## config.mk

```make
export PLATFORM = ihp-sg13g2
export DESIGN_NAME = alu_pipe
export DESIGN_NICKNAME = d
export VERILOG_FILES = /design/src/rtl/alu_pipe.sv
export SDC_FILE = /design/constraint.sdc
export NUM_CORES = 1
export LEC_CHECK = 0
export BUFFER_PORTS_ARGS = -buffer_cell sg13g2_buf_2
export CORE_ASPECT_RATIO = 0.8
export CORE_MARGIN = 20
export CORE_UTILIZATION = 55
export DETAILED_ROUTE_END_ITERATION = 12
export PLACE_DENSITY = 0.77
export SYNTH_ARGS = -nofsm -noshare
export SYNTH_HDL_FRONTEND = slang
export SYNTH_SLANG_ARGS = --single-unit
```

## constraint.sdc

```tcl
create_clock -name clk -period 5.59 [get_ports clk]
set_input_delay 0.8385 -clock clk [delete_from_list [all_inputs] [get_ports clk]]
set_output_delay 0.8385 -clock clk [all_outputs]
set_load 0.01 [all_outputs]
```

## src/rtl/alu_pipe.sv

```systemverilog
// Handshaked single-result ALU with registered result/zero flag.
// Define ALU_PIPE_MUL_EN to include the iterative shift-add multiplier (op 1010, CALC state).
module alu_pipe #(
    parameter int XLEN = 32,
    parameter int SHW  = $clog2(XLEN)
) (
    input  logic            clk,
    input  logic            rst,
    input  logic            in_valid,
    output logic            in_ready,
    input  logic [XLEN-1:0] a,
    input  logic [XLEN-1:0] b,
    input  logic [3:0]      op,
    output logic            out_valid,
    input  logic            out_ready,
    output logic [XLEN-1:0] result,
    output logic            zero,
    output logic            busy
);

    // state | meaning
    // IDLE  | no result held, ready for a request
    // CALC  | multiplier iterating, one multiplier bit per cycle
    // DONE  | result/zero valid, waiting for consumer
    typedef enum logic [1:0] {IDLE, CALC, DONE} stateT;

    localparam logic [3:0] OP_ADD  = 4'b0000;
    localparam logic [3:0] OP_SLL  = 4'b0001;
    localparam logic [3:0] OP_SUB  = 4'b0010;
    localparam logic [3:0] OP_SRL  = 4'b0011;
    localparam logic [3:0] OP_XOR  = 4'b0100;
    localparam logic [3:0] OP_SRA  = 4'b0101;
    localparam logic [3:0] OP_AND  = 4'b0110;
    localparam logic [3:0] OP_OR   = 4'b0111;
    localparam logic [3:0] OP_SLT  = 4'b1000;
    localparam logic [3:0] OP_SLTU = 4'b1001;

    stateT           state;
    logic [XLEN-1:0] aluOut;
    logic [SHW-1:0]  shamt;
    logic            xfer;
    logic            isMul;

    assign shamt     = b[SHW-1:0];
    assign in_ready  = !rst && ((state == IDLE) || ((state == DONE) && out_ready));
    assign xfer      = in_valid && in_ready;
    assign out_valid = (state == DONE);

    always_comb begin
        aluOut = '0;
        case (op)
            OP_ADD:  aluOut = a + b;
            OP_SUB:  aluOut = a - b;
            OP_AND:  aluOut = a & b;
            OP_OR:   aluOut = a | b;
            OP_XOR:  aluOut = a ^ b;
            OP_SLL:  aluOut = a << shamt;
            OP_SRL:  aluOut = a >> shamt;
            OP_SRA:  aluOut = XLEN'($signed(a) >>> shamt);
            OP_SLT:  aluOut = {{(XLEN-1){1'b0}}, ($signed(a) < $signed(b))};
            OP_SLTU: aluOut = {{(XLEN-1){1'b0}}, (a < b)};
            default: aluOut = '0;
        endcase
    end

`ifdef ALU_PIPE_MUL_EN
    localparam int         CW     = $clog2(XLEN) + 1;
    localparam logic [3:0] OP_MUL = 4'b1010;

    logic [XLEN-1:0] mcand;
    logic [XLEN-1:0] mplier;
    logic [CW-1:0]   iterCnt;
    logic [XLEN-1:0] accNext;

    assign isMul   = (op == OP_MUL);
    assign busy    = (state == CALC);
    // result doubles as the accumulator while CALC; it is not observable until DONE
    assign accNext = result + (mplier[0] ? mcand : '0);
`else
    assign isMul = 1'b0;
    assign busy  = 1'b0;
`endif

    always_ff @(posedge clk) begin
        if (rst) begin
            state  <= IDLE;
            result <= '0;
            zero   <= 1'b1;
`ifdef ALU_PIPE_MUL_EN
            mcand   <= '0;
            mplier  <= '0;
            iterCnt <= '0;
`endif
        end else if (xfer) begin
            if (isMul) begin
`ifdef ALU_PIPE_MUL_EN
                state   <= CALC;
                result  <= '0;
                mcand   <= a;
                mplier  <= b;
                iterCnt <= CW'(XLEN);
`endif
            end else begin
                state  <= DONE;
                result <= aluOut;
                zero   <= (aluOut == '0);
            end
        end else if ((state == DONE) && out_ready) begin
            state <= IDLE;
        end else if (state == CALC) begin
`ifdef ALU_PIPE_MUL_EN
            result  <= accNext;
            mcand   <= mcand << 1;
            mplier  <= mplier >> 1;
            iterCnt <= iterCnt - CW'(1);
            if (iterCnt == CW'(1)) begin
                state <= DONE;
                zero  <= (accNext == '0);
            end
`endif
        end
    end

endmodule

```

==> Word-level counts from Yosys, hierarchy flattened <==
Cells that the tools add are included.
{ "totals": {"register_bits": 34, "word_cells": 34, "in_bits": 72} }
{ "classes": {"addsub": 2, "n_bitwise": 3, "n_shift": 3, "n_mux": 3, "n_lt_le_gt_ge": 2, "reduce_logical": 9, "n_eq_ne": 9} }
{ "ops": {"columns": ["cell", "n"], "rows": [
  ["$pmux W32 S10", 1],
  ["$lt A32 B32 Y1", 2],
  ["$add A32 B32 Y32", 1],
  ["$and A32 B32 Y32", 1],
  ["$logic_not A32 Y1", 1],
  ["$or A32 B32 Y32", 1],
  ["$shl A32 B5 Y32", 1],
  ["$shr A32 B5 Y32", 1],
  ["$sshr A32 B5 Y32", 1],
  ["$sub A32 B32 Y32", 1],
  ["$xor A32 B32 Y32", 1],
  ["$eq A4 B3 Y1 const B", 4],
  ["$eq A4 B2 Y1 const B", 2],
  ["$eq A4 B4 Y1 const B", 2],
  ["$eq A4 B1 Y1 const B", 1],
  ["$logic_not A4 Y1", 1],
  ["$mux W2", 2],
  ["$logic_and A1 B1 Y1", 3],
  ["$logic_not A2 Y1", 1],
  ["$reduce_bool A2 Y1", 1],
  ["$logic_not A1 Y1", 1],
  ["$logic_or A1 B1 Y1", 1]
]} }

==> Depth between registers and ports, before layout <==
Gate-level depths: netlist of run 1.
{ "depth": {"depth_word": 5, "depth_mapped": 18} }

==> Least setup slack after synthesis of run 1 <==
OpenSTA, ideal clock, no wires.
{ "synth_timing": {"path_kind": "input -> register", "start": "input port b[0]", "end": "register zero", "n_path_buf": 5, "arrival_time_ns": 2.912, "path_slack_ns": 2.550, "cell_stages": 16, "cell_sequence": "buf_8 -> buf_8 -> buf_4 -> buf_4 -> buf_4 -> mux4_1 -> mux2_1 -> a22oi_1 -> nand4_1 -> or4_1 -> nor4_1 -> nand2_1 -> nor4_2 -> and4_1 -> nand4_1 -> o21ai_1"} }
{ "synth_via": {"elab_chain_len": 3, "word_cells_on_any_way": 12} }
{ "synth_lines": {"columns": ["element", "line_no", "text"], "rows": [
  ["start: declaration", "12", "input logic [XLEN-1:0] b,"],
  ["$sub A32 B32 Y32 (tied with other cells)", "53", "OP_SUB: aluOut = a - b;"],
  ["$pmux W32 S10 (*)", "51", "case (op)"],
  ["$logic_not A32 Y1 (*)", "106", "zero <= (aluOut == '0);"],
  ["end signal: assignment", "106", null],
  ["end: declaration", "17", "output logic zero,"]
]} }
Every way passes the cells marked *; elsewhere a longest branch is shown, timed or not.
A chain may end at the register's enable or synchronous reset.

==> Worst setup path after layout of run 1 <==
{ "layout_timing": {"start": "input port b[1]", "end": "register zero"} }
Same word-level chain as after synthesis.

==> results of run 1 <==
synthesized netlist by cell type (8+ instances only):
cell type	instances	area [um2]
nand3_1	49	445
nand2_1	114	827
xnor2_1	28	406
nand3b_1	30	381
nand2b_1	68	617
xor2_1	20	290
nor4_1	11	120
buf_1	151	1100
nor2b_1	55	499
nand4_1	23	250
inv_1	38	207
nor3_1	71	644
a21o_1	25	318
or4_1	12	174
buf_8	15	354
or2_1	27	245
buf_2	54	490
a21oi_1	163	1480
and2_1	30	272
dfrbpq_1	34	1670
buf_4	29	421
a22oi_1	32	347
a221oi_1	64	929
mux4_1	60	2290
or3_1	10	127
nor2_1	141	1020
mux2_1	102	1850
and4_1	8	116
and3_1	13	165
o21ai_1	168	1520
layout make-up:
type / count / area, um2
sequential: 34 / 1670
tie: 35 / 254
multi-input combinational: 1342 / 15600
inverter: 40 / 221
fill: 2063 / 15000
clock buffer: 9 / 212
timing repair buffer: 297 / 2350
clock inverter: 6 / 32.7
worst min path at each step:
| stage | startpoint | end | slack [ns] | cells past startpoint |
|---|---|---|---|---|
| 6_report | result[11] | result[11] | 0.30 | 2 |
| 5_1_grt | result[20] | result[20] | 0.31 | 2 |
| 4_1_cts | result[20] | result[20] | 0.30 | 2 |
| 3_5_place_dp | result[13] | result[13] | 0.29 | 2 |
| 3_3_place_gp | result[0] | result[0] | 0.28 | 2 |
| 2_1_floorplan | result[0] | result[0] | 0.30 | 2 |
sequential cells by signal, indices dropped and copies added, names as in the netlist:
name    flops
result     32
state       1
zero        1
critical path, delay by kind of cell:
| kind | cells | cell delay [ns] |
|---|---|---|
| buffers and inverters | 3 | 0.53 |
| multiplexers | 1 | 0.18 |
| AND/OR/NAND/NOR | 5 | 0.96 |
| AO/OA/AOI/OAI | 5 | 1.51 |
where the power goes:
part,total (mW),switching [mW],internal (mW)
clock,0.189,0.0672,0.121
sequential,0.358,0.00598,0.352
combinational,0.670,0.402,0.268
metal layers:
metal | vias up | share of wire (%)
Metal2 | 6096 | 40
Metal4 | 94 | 8.5
Metal5 | - | 2.9
Metal3 | 897 | 48
Metal1 | 6188 | -
cell families (layout without fill, tap and decap cells):
logic type                Yosys count  after routing  share of synthesized area [%]
xor gates and xnor gates           48             48                           3.48
AOI/OAI and AO/OA                 456            456                           23.3
muxes                             162            162                           20.7
other                               2             35                         0.0725
buffers and inverters             292            352                           13.6
DFF                                34             34                           8.32
and+or+nand+nor                   676            676                           30.6
==> metrics.cfg, run 1 <==
[status]
status=completed

[detailed_routing]
drtAntennaViolNets=0
drt-initial-drc-count=1374
drc_errors=0
metal3_length_um=28800
drt-total-wl_um=59500
route.metal4.wl_um=5040
dr.pass1.iters=5
viasPerCell=7.53
metal2Wirelength_um=24000
wl_per_cell_um=33.8
vias=13275

[power_and_ir_drop]
max-vdd-ir-drop_v=0.00316
power.density_nw_per_um2=59.8
p_leak_nw=1030
power_mw=1.22

[timing]
clock.fmax_ghz=0.251
setup_viol=0
finalSetupTns_ns=0
skew_ns=0.00100
period_share_pct=71.3
fin_ws_ns=1.60
tightestPinTransition_ns=0.907
hold_ws_ns=0.299
relSlewSlack_pct=63.8
rsz0062_at_grt=false
slew_viol_final=0
fanout_violations=0
finalHoldViolations=0
fin_crit_ns=3.99

[floorplan]
rows=44
die_area_um2=53300
initial_core_util_pct=56.6
core_area_um2=35400
tap_cells=0
die_w_um=253
die_y_um=211
num_io_pins=108

[place]
dp_slack_ns=1.54
routabilityCongestion=0.680
place_area_um2=20100
place.port_buffers=106
hpwlAfterDp_um=50500
dp.cells=1748

[global_route]
grt_max_degree=9
grt_pass1_wl_um=88100
grt_pass1_vias=12333
grt_overflow=0
busiest_layer=Metal2
use_metal4_pct=0.972
grt.metal2_usage_pct=30.4
use_metal3_pct=24.4
grt_use_total_pct=14.1
antenna_found_initial=0

[worst_setup_path]
cp_common_cell=a221oi_1
critPathLaunchType=input port
worstPathRequired_ns=5.63
slowest_stage=a221oi_1
critPathMaxStageDelay_ns=0.47
reg2reg_depth=12
critPathCapture=zero
critPathKind=input port to register
worst_r2r_endpoint=zero
path_cells=buf_2 -> buf_1 -> inv_1 -> a221oi_1 -> nor4_2 -> a221oi_1 -> a21oi_1 -> mux2_1 -> a221oi_1 -> nand4_1 -> nor4_2 -> and4_1 -> nand4_1 -> o21ai_1
r2r_slack_ns=3.49
cp.arrival_ns=4.03
worstReg2RegStart=state[1]
path_max_fanout=8
critPathLaunch=b[1]
end_kind=register

[cells_and_area]
layoutNonFillerInstCount=1763
final_util_pct=57.5
mostFrequentLayoutCells=191 x buf_1, 168 x o21ai_1, 163 x a21oi_1, 141 x nor2_1, 114 x nand2_1
postLayoutCellArea_um2=20300
final_common_cell=buf_1
insertedDiodeCount=0
drive_above_1_share_pct=7.66
syn_to_final_growth_pct=1.68
nets=1831

[job]
cap_viol_max_count=0

[logic_synthesis]
synthCells=1670
ys_seq_area_share_pct=8.32
synth_ff_type=dfrbpq_1
ys_seq_elements=34
ys_warn_count=1
syn_area_um2=20000
synth_cell_types=42
syn_area_per_cell_um2=12.0

[cts]
numCtsBuffers=9
post-cts-setup-buffers=0
clock_path_buffers=2
path_clk_slew_ns=0.03
cts-root-buf=buf_8
cts_tree=built
cts_hold_buf=0
clock-sinks=34
h-tree-depth=3
cts_resized=0
clk-insertion-delay-late_ns=0.17

[hold_path]
hp-class=register to register

Power figures use the tool's default switching activity.
==> run 2: changes to the inputs <==
clock period = 4.1 ns   (was 5.59 ns; I/O delays follow)
==> run 2 against run 1 <==
Sequential cell count did not move. Critical path depth increased by 1. Register-to-register slack worse by 1.5 ns. Via count grew 2.3%. Cell area increased by 0.34%. Final cell count grew 0.45%. Die area stayed put. First-iteration DRC count increased by 16%. Routed wire length increased by 2.3%. Non-clock buffer count increased by 8. Sequential power is 37% higher. Clock power rose by 38%. Critical endpoint unchanged.
==> metrics.cfg, run 2 (synthesized netlist as in run 1, its figures left out) <==
[status]
status=completed

[timing]
finalSetupTns_ns=0  ; unchanged
tightestPinTransition_ns=0.774  ; -0.132 ns
clock.fmax_ghz=0.285
period_share_pct=85.5
finalHoldViolations=0  ; unchanged
fanout_violations=0  ; unchanged
skew_ns=0.00141  ; +0.000412 ns
rsz0062_at_grt=false
relSlewSlack_pct=69.1  ; +5.3 points
setup_viol=0  ; unchanged
slew_viol_final=0  ; unchanged
fin_crit_ns=3.50

[global_route]
grt_pass1_wl_um=91100  ; +3.3%
grt_max_degree=9  ; unchanged
antenna_found_initial=0  ; unchanged
grt_overflow=0  ; unchanged
grt_use_total_pct=14.5  ; +0.41 points
grt_pass1_vias=12858  ; +4.3%

[detailed_routing]
viasPerCell=7.67  ; +1.9%
drt-initial-drc-count=1591  ; +16%
drt-total-wl_um=60900  ; +2.3%
drtAntennaViolNets=0  ; unchanged
wl_per_cell_um=34.4  ; +1.8%
dr.pass1.iters=5  ; unchanged
drc_errors=0  ; unchanged
vias=13586  ; +2.3%

[power_and_ir_drop]
power_mw=1.67  ; +37%
p_leak_nw=1020  ; -0.87%
max-vdd-ir-drop_v=0.00167  ; -47%
power.density_nw_per_um2=81.9  ; +37%

[worst_setup_path]
end_kind=register
reg2reg_depth=12  ; unchanged
critPathLaunchType=input port
cp.arrival_ns=3.54  ; -0.49 ns
critPathKind=input port to register
path_max_fanout=7  ; -1
r2r_slack_ns=1.99  ; -1.50 ns
worst_r2r_endpoint=zero
worstReg2RegStart=state[1]
worstPathRequired_ns=4.14  ; -1.49 ns

[floorplan]
die_w_um=253  ; unchanged
core_area_um2=35400  ; unchanged
num_io_pins=108  ; unchanged
tap_cells=0  ; unchanged
initial_core_util_pct=56.6  ; unchanged
rows=44  ; unchanged
die_y_um=211  ; unchanged
die_area_um2=53300  ; unchanged

[cells_and_area]
largest_reg_flops=32  ; unchanged
regArea_um2=1670  ; unchanged
nFillCells=2102  ; +1.9%
nets=1839  ; +0.44%
mostFrequentLayoutCells=193 x buf_1, 168 x o21ai_1, 163 x a21oi_1, 141 x nor2_1, 114 x nand2_1
final_common_cell=buf_1
syn_to_final_growth_pct=2.02
final_util_pct=57.7  ; +0.20 points
drive_above_1_share_pct=7.96  ; +0.30 points
largest_register=result
insertedDiodeCount=0  ; unchanged
reg_top3=result (32), state (1), zero (1)
multiInputGateArea_um2=15600  ; unchanged

[cts]
cts-root-buf=buf_8
post-cts-setup-buffers=0  ; unchanged
cts_hold_buf=0  ; unchanged
clock-sinks=34  ; unchanged
clock_path_buffers=2  ; unchanged
numCtsBuffers=9  ; unchanged
cts_tree=built
clk-insertion-delay-late_ns=0.17  ; about the same
cts_resized=0  ; unchanged
h-tree-depth=3  ; unchanged
path_clk_slew_ns=0.03  ; about the same

[hold_path]
hold_depth=2  ; unchanged
worstHoldStart=result[17]
hp-class=register to register
worstHoldEndpoint=result[17]

[place]
place.port_buffers=106  ; unchanged
routabilityCongestion=0.684  ; +0.68%
hpwlAfterDp_um=51200  ; +1.4%

[job]
cap_viol_max_count=0  ; unchanged

## run 2: changes by cell type in the layout (fill, tap and decap cells not counted), sizes merged
cell  delta
buf      +8
## run 2: worst max path at each step
stage | startpoint | end | slack, ns | depth (start not counted)
finish | b[0] | zero | 0.60 | 15
global route | b[1] | zero | 0.45 | 18
CTS | b[0] | zero | 0.69 | 17
detailed placement | b[0] | zero | 0.51 | 17
global placement | b[0] | zero | 0.58 | 17
floorplan | b[0] | zero | 1.28 | 16
## run 2: power breakdown
group / internal [mW] / switching [mW] / total [mW]
registers: 0.480 / 0.00852 / 0.489
logic: 0.367 / 0.557 / 0.924
clock network: 0.165 / 0.0938 / 0.260
total: 1.01 / 0.659 / 1.67
## run 2: per-layer routing
metal	vias to the layer above	GRT usage [%]	wire, um
Metal2	6184	31.4	23900
Metal1	6206	-	-
Metal5	-	0.863	1630
Metal3	1083	25.5	29500
Metal4	113	0.800	5860
## run 2: layout make-up
cell class / instances / area share [%]
Sequential cell: 34 / 8.16
Multi-Input combinational cell: 1342 / 76.5
Inverter: 40 / 1.08
Timing Repair Buffer: 305 / 11.8
Tie cell: 35 / 1.24
Clock inverter: 6 / 0.160
Clock buffer: 9 / 1.04
## run 2: critical path: stages
cell and delay (ns):
buf_2 0.08, buf_1 0.19, buf_1 0.26, buf_1 0.33, mux4_1 0.36, mux2_1 0.15
a221oi_1 0.15, a21oi_1 0.10, nand2b_1 0.11, a221oi_1 0.29, nand4_1 0.27, nor4_2 0.21
and4_1 0.18, nand4_1 0.11, o21ai_1 0.12
## run 2: through the flow
| step | hold slack, ns | instances | worst slack, ns | area, um2 |
|---|---|---|---|---|
| floorplan | 0.301 | 1703 | 1.28 | 20300 |
| global placement | 0.285 | 1756 | 0.577 | 20200 |
| detailed placement | 0.291 | 1756 | 0.510 | 20200 |
| CTS | 0.300 | 1771 | 0.689 | 20400 |
| global route | 0.317 | 1771 | 0.451 | 20400 |
| finish | 0.298 | 1771 | 0.595 | 20400 |
==> run 3: changes to the inputs <==
PLACE_DENSITY = 0.76   (was 0.77)
==> run 3 against run 2 <==
Routed wire length is 0.75% lower. Sequential power hardly changed. Clock-buffer cell count stayed put. Critical path depth is 1 higher. Final cell count is 0.28% higher. Register-to-register slack better by 0.04 ns. Power is 0.13% lower. Combinational power hardly changed. Fmax is 4.3% lower. Sequential cell count stayed put. First-iteration DRC count is 13% lower. Core utilization is 0.11 points higher. Critical endpoint unchanged.
==> metrics.cfg, run 3 (synthesized netlist as in run 1, its figures left out) <==
[status]
status=completed

[worst_setup_path]
path_cells=buf_2 -> buf_1 -> buf_1 -> mux4_1 -> mux2_1 -> nor2b_1 -> a21oi_1 -> nor2_1 -> nor4_1 -> o21ai_1 -> a21oi_1 -> nand4_1 -> nor4_2 -> and4_1 -> nand4_1 -> o21ai_1
path_max_fanout=8  ; +1
critPathKind=input port to register
critPathMaxStageDelay_ns=0.39  ; +0.03 ns
critPathLaunchType=input port
slowest_stage=mux4_1
cp.arrival_ns=3.70  ; +0.16 ns
worstPathRequired_ns=4.14  ; about the same
end_kind=register

[job]
cap_viol_max_count=0  ; unchanged

[cts]
clock-sinks=34  ; unchanged
cts_resized=0  ; unchanged
clk-insertion-delay-late_ns=0.17  ; about the same
h-tree-depth=3  ; unchanged
cts-root-buf=buf_8
post-cts-setup-buffers=0  ; unchanged
cts_hold_buf=0  ; unchanged
cts_tree=built
numCtsBuffers=9  ; unchanged
path_clk_slew_ns=0.03  ; about the same
clock_path_buffers=2  ; unchanged

[floorplan]
core_area_um2=35400  ; unchanged
rows=44  ; unchanged
die_area_um2=53300  ; unchanged
die_w_um=253  ; unchanged
die_y_um=211  ; unchanged
initial_core_util_pct=56.6  ; unchanged
tap_cells=0  ; unchanged
num_io_pins=108  ; unchanged

[place]
place.port_buffers=106  ; unchanged
place_area_um2=20200  ; +0.20%
hpwlAfterDp_um=51200  ; about the same
dp.cells=1761  ; +0.28%
dp_slack_ns=0.425  ; -0.0850 ns
routabilityCongestion=0.682  ; -0.34%

[timing]
fin_ws_ns=0.438  ; -0.157 ns
relSlewSlack_pct=63.0  ; -6.2 points
tightestPinTransition_ns=0.929  ; +0.155 ns
slew_viol_final=0  ; unchanged
period_share_pct=89.3  ; +3.8 points
clock.fmax_ghz=0.273  ; -4.3%
fanout_violations=0  ; unchanged
setup_viol=0  ; unchanged
finalSetupTns_ns=0  ; unchanged
fin_crit_ns=3.66  ; +0.157 ns
rsz0062_at_grt=false
hold_ws_ns=0.300  ; +0.00244 ns
finalHoldViolations=0  ; unchanged
skew_ns=0.00152  ; +0.000111 ns

[cells_and_area]
largest_register=result
postLayoutCellArea_um2=20500  ; +0.20%
mostFrequentLayoutCells=199 x buf_1, 168 x o21ai_1, 163 x a21oi_1, 141 x nor2_1, 114 x nand2_1
insertedDiodeCount=0  ; unchanged
largest_reg_flops=32  ; unchanged
final_util_pct=57.8  ; +0.11 points
layoutNonFillerInstCount=1776  ; +0.28%
drive_above_1_share_pct=7.88  ; -0.079 points
nets=1844  ; +0.27%
reg_top3=result (32), state (1), zero (1)
final_common_cell=buf_1
syn_to_final_growth_pct=2.22

[detailed_routing]
viasPerCell=7.46  ; -2.7%
drt-initial-drc-count=1387  ; -13%
drt-total-wl_um=60400  ; -0.75%
top_layer=Metal5
metal3_length_um=29300  ; -0.67%
vias=13255  ; -2.4%
drc_errors=0  ; unchanged
dr.pass1.iters=5  ; unchanged
wl_per_cell_um=34.0  ; -1.0%
route.metal4.wl_um=5390  ; -8.1%
metal2Wirelength_um=24100  ; +0.85%
drtAntennaViolNets=0  ; unchanged

[power_and_ir_drop]
p_leak_nw=1010  ; -0.55%
power.density_nw_per_um2=81.7  ; -0.33%
max-vdd-ir-drop_v=0.00195  ; +17%
power_mw=1.67  ; -0.13%

[global_route]
grt_pass1_vias=12441  ; -3.2%
grt_use_total_pct=14.3  ; -0.20 points
antenna_found_initial=0  ; unchanged
grt_overflow=0  ; unchanged
grt_max_degree=9  ; unchanged
grt_pass1_wl_um=89100  ; -2.1%

[hold_path]
hp-class=register to register

-- run 3: cell type report --
cell class,instances,area [um2]
flip-flops and latches,34,1670
clock buffers,9,212
clock inverters,6,32.7
repair buffers,310,2460
inverters,40,221
fillers,2105,14900
multi-input cells,1342,15600
tie cells,35,254
-- run 3: critical path: cells and delay by family --
family | cells | cell delay, ns
AND/OR/NAND/NOR | 7 | 1.29
multiplexers | 2 | 0.57
AO/OA/AOI/OAI | 4 | 0.62
buffers and inverters | 3 | 0.61
-- run 3: routing by layer --
layer,global-route usage (%),vias to the layer above
Metal1,-,6209
Metal2,30.7,6013
Metal3,25.2,946
Metal4,0.874,87
Metal5,1.03,-
-- run 3: report_power, final --
part           switching [mW]  internal, mW  total [mW]
clock                  0.0924         0.165       0.258
sequential            0.00841         0.480       0.489
combinational           0.555         0.368       0.924
total                   0.656          1.01        1.67
-- run 3: path summary, 6_finish.rpt --
kind	start	endpoint	slack (ns)	depth (start not counted)
max	b[0]	zero	0.44	16
min reg2reg	result[11]	result[11]	0.30	2
max reg2reg	state[1]	zero	2.03	12
min	result[11]	result[11]	0.30	2
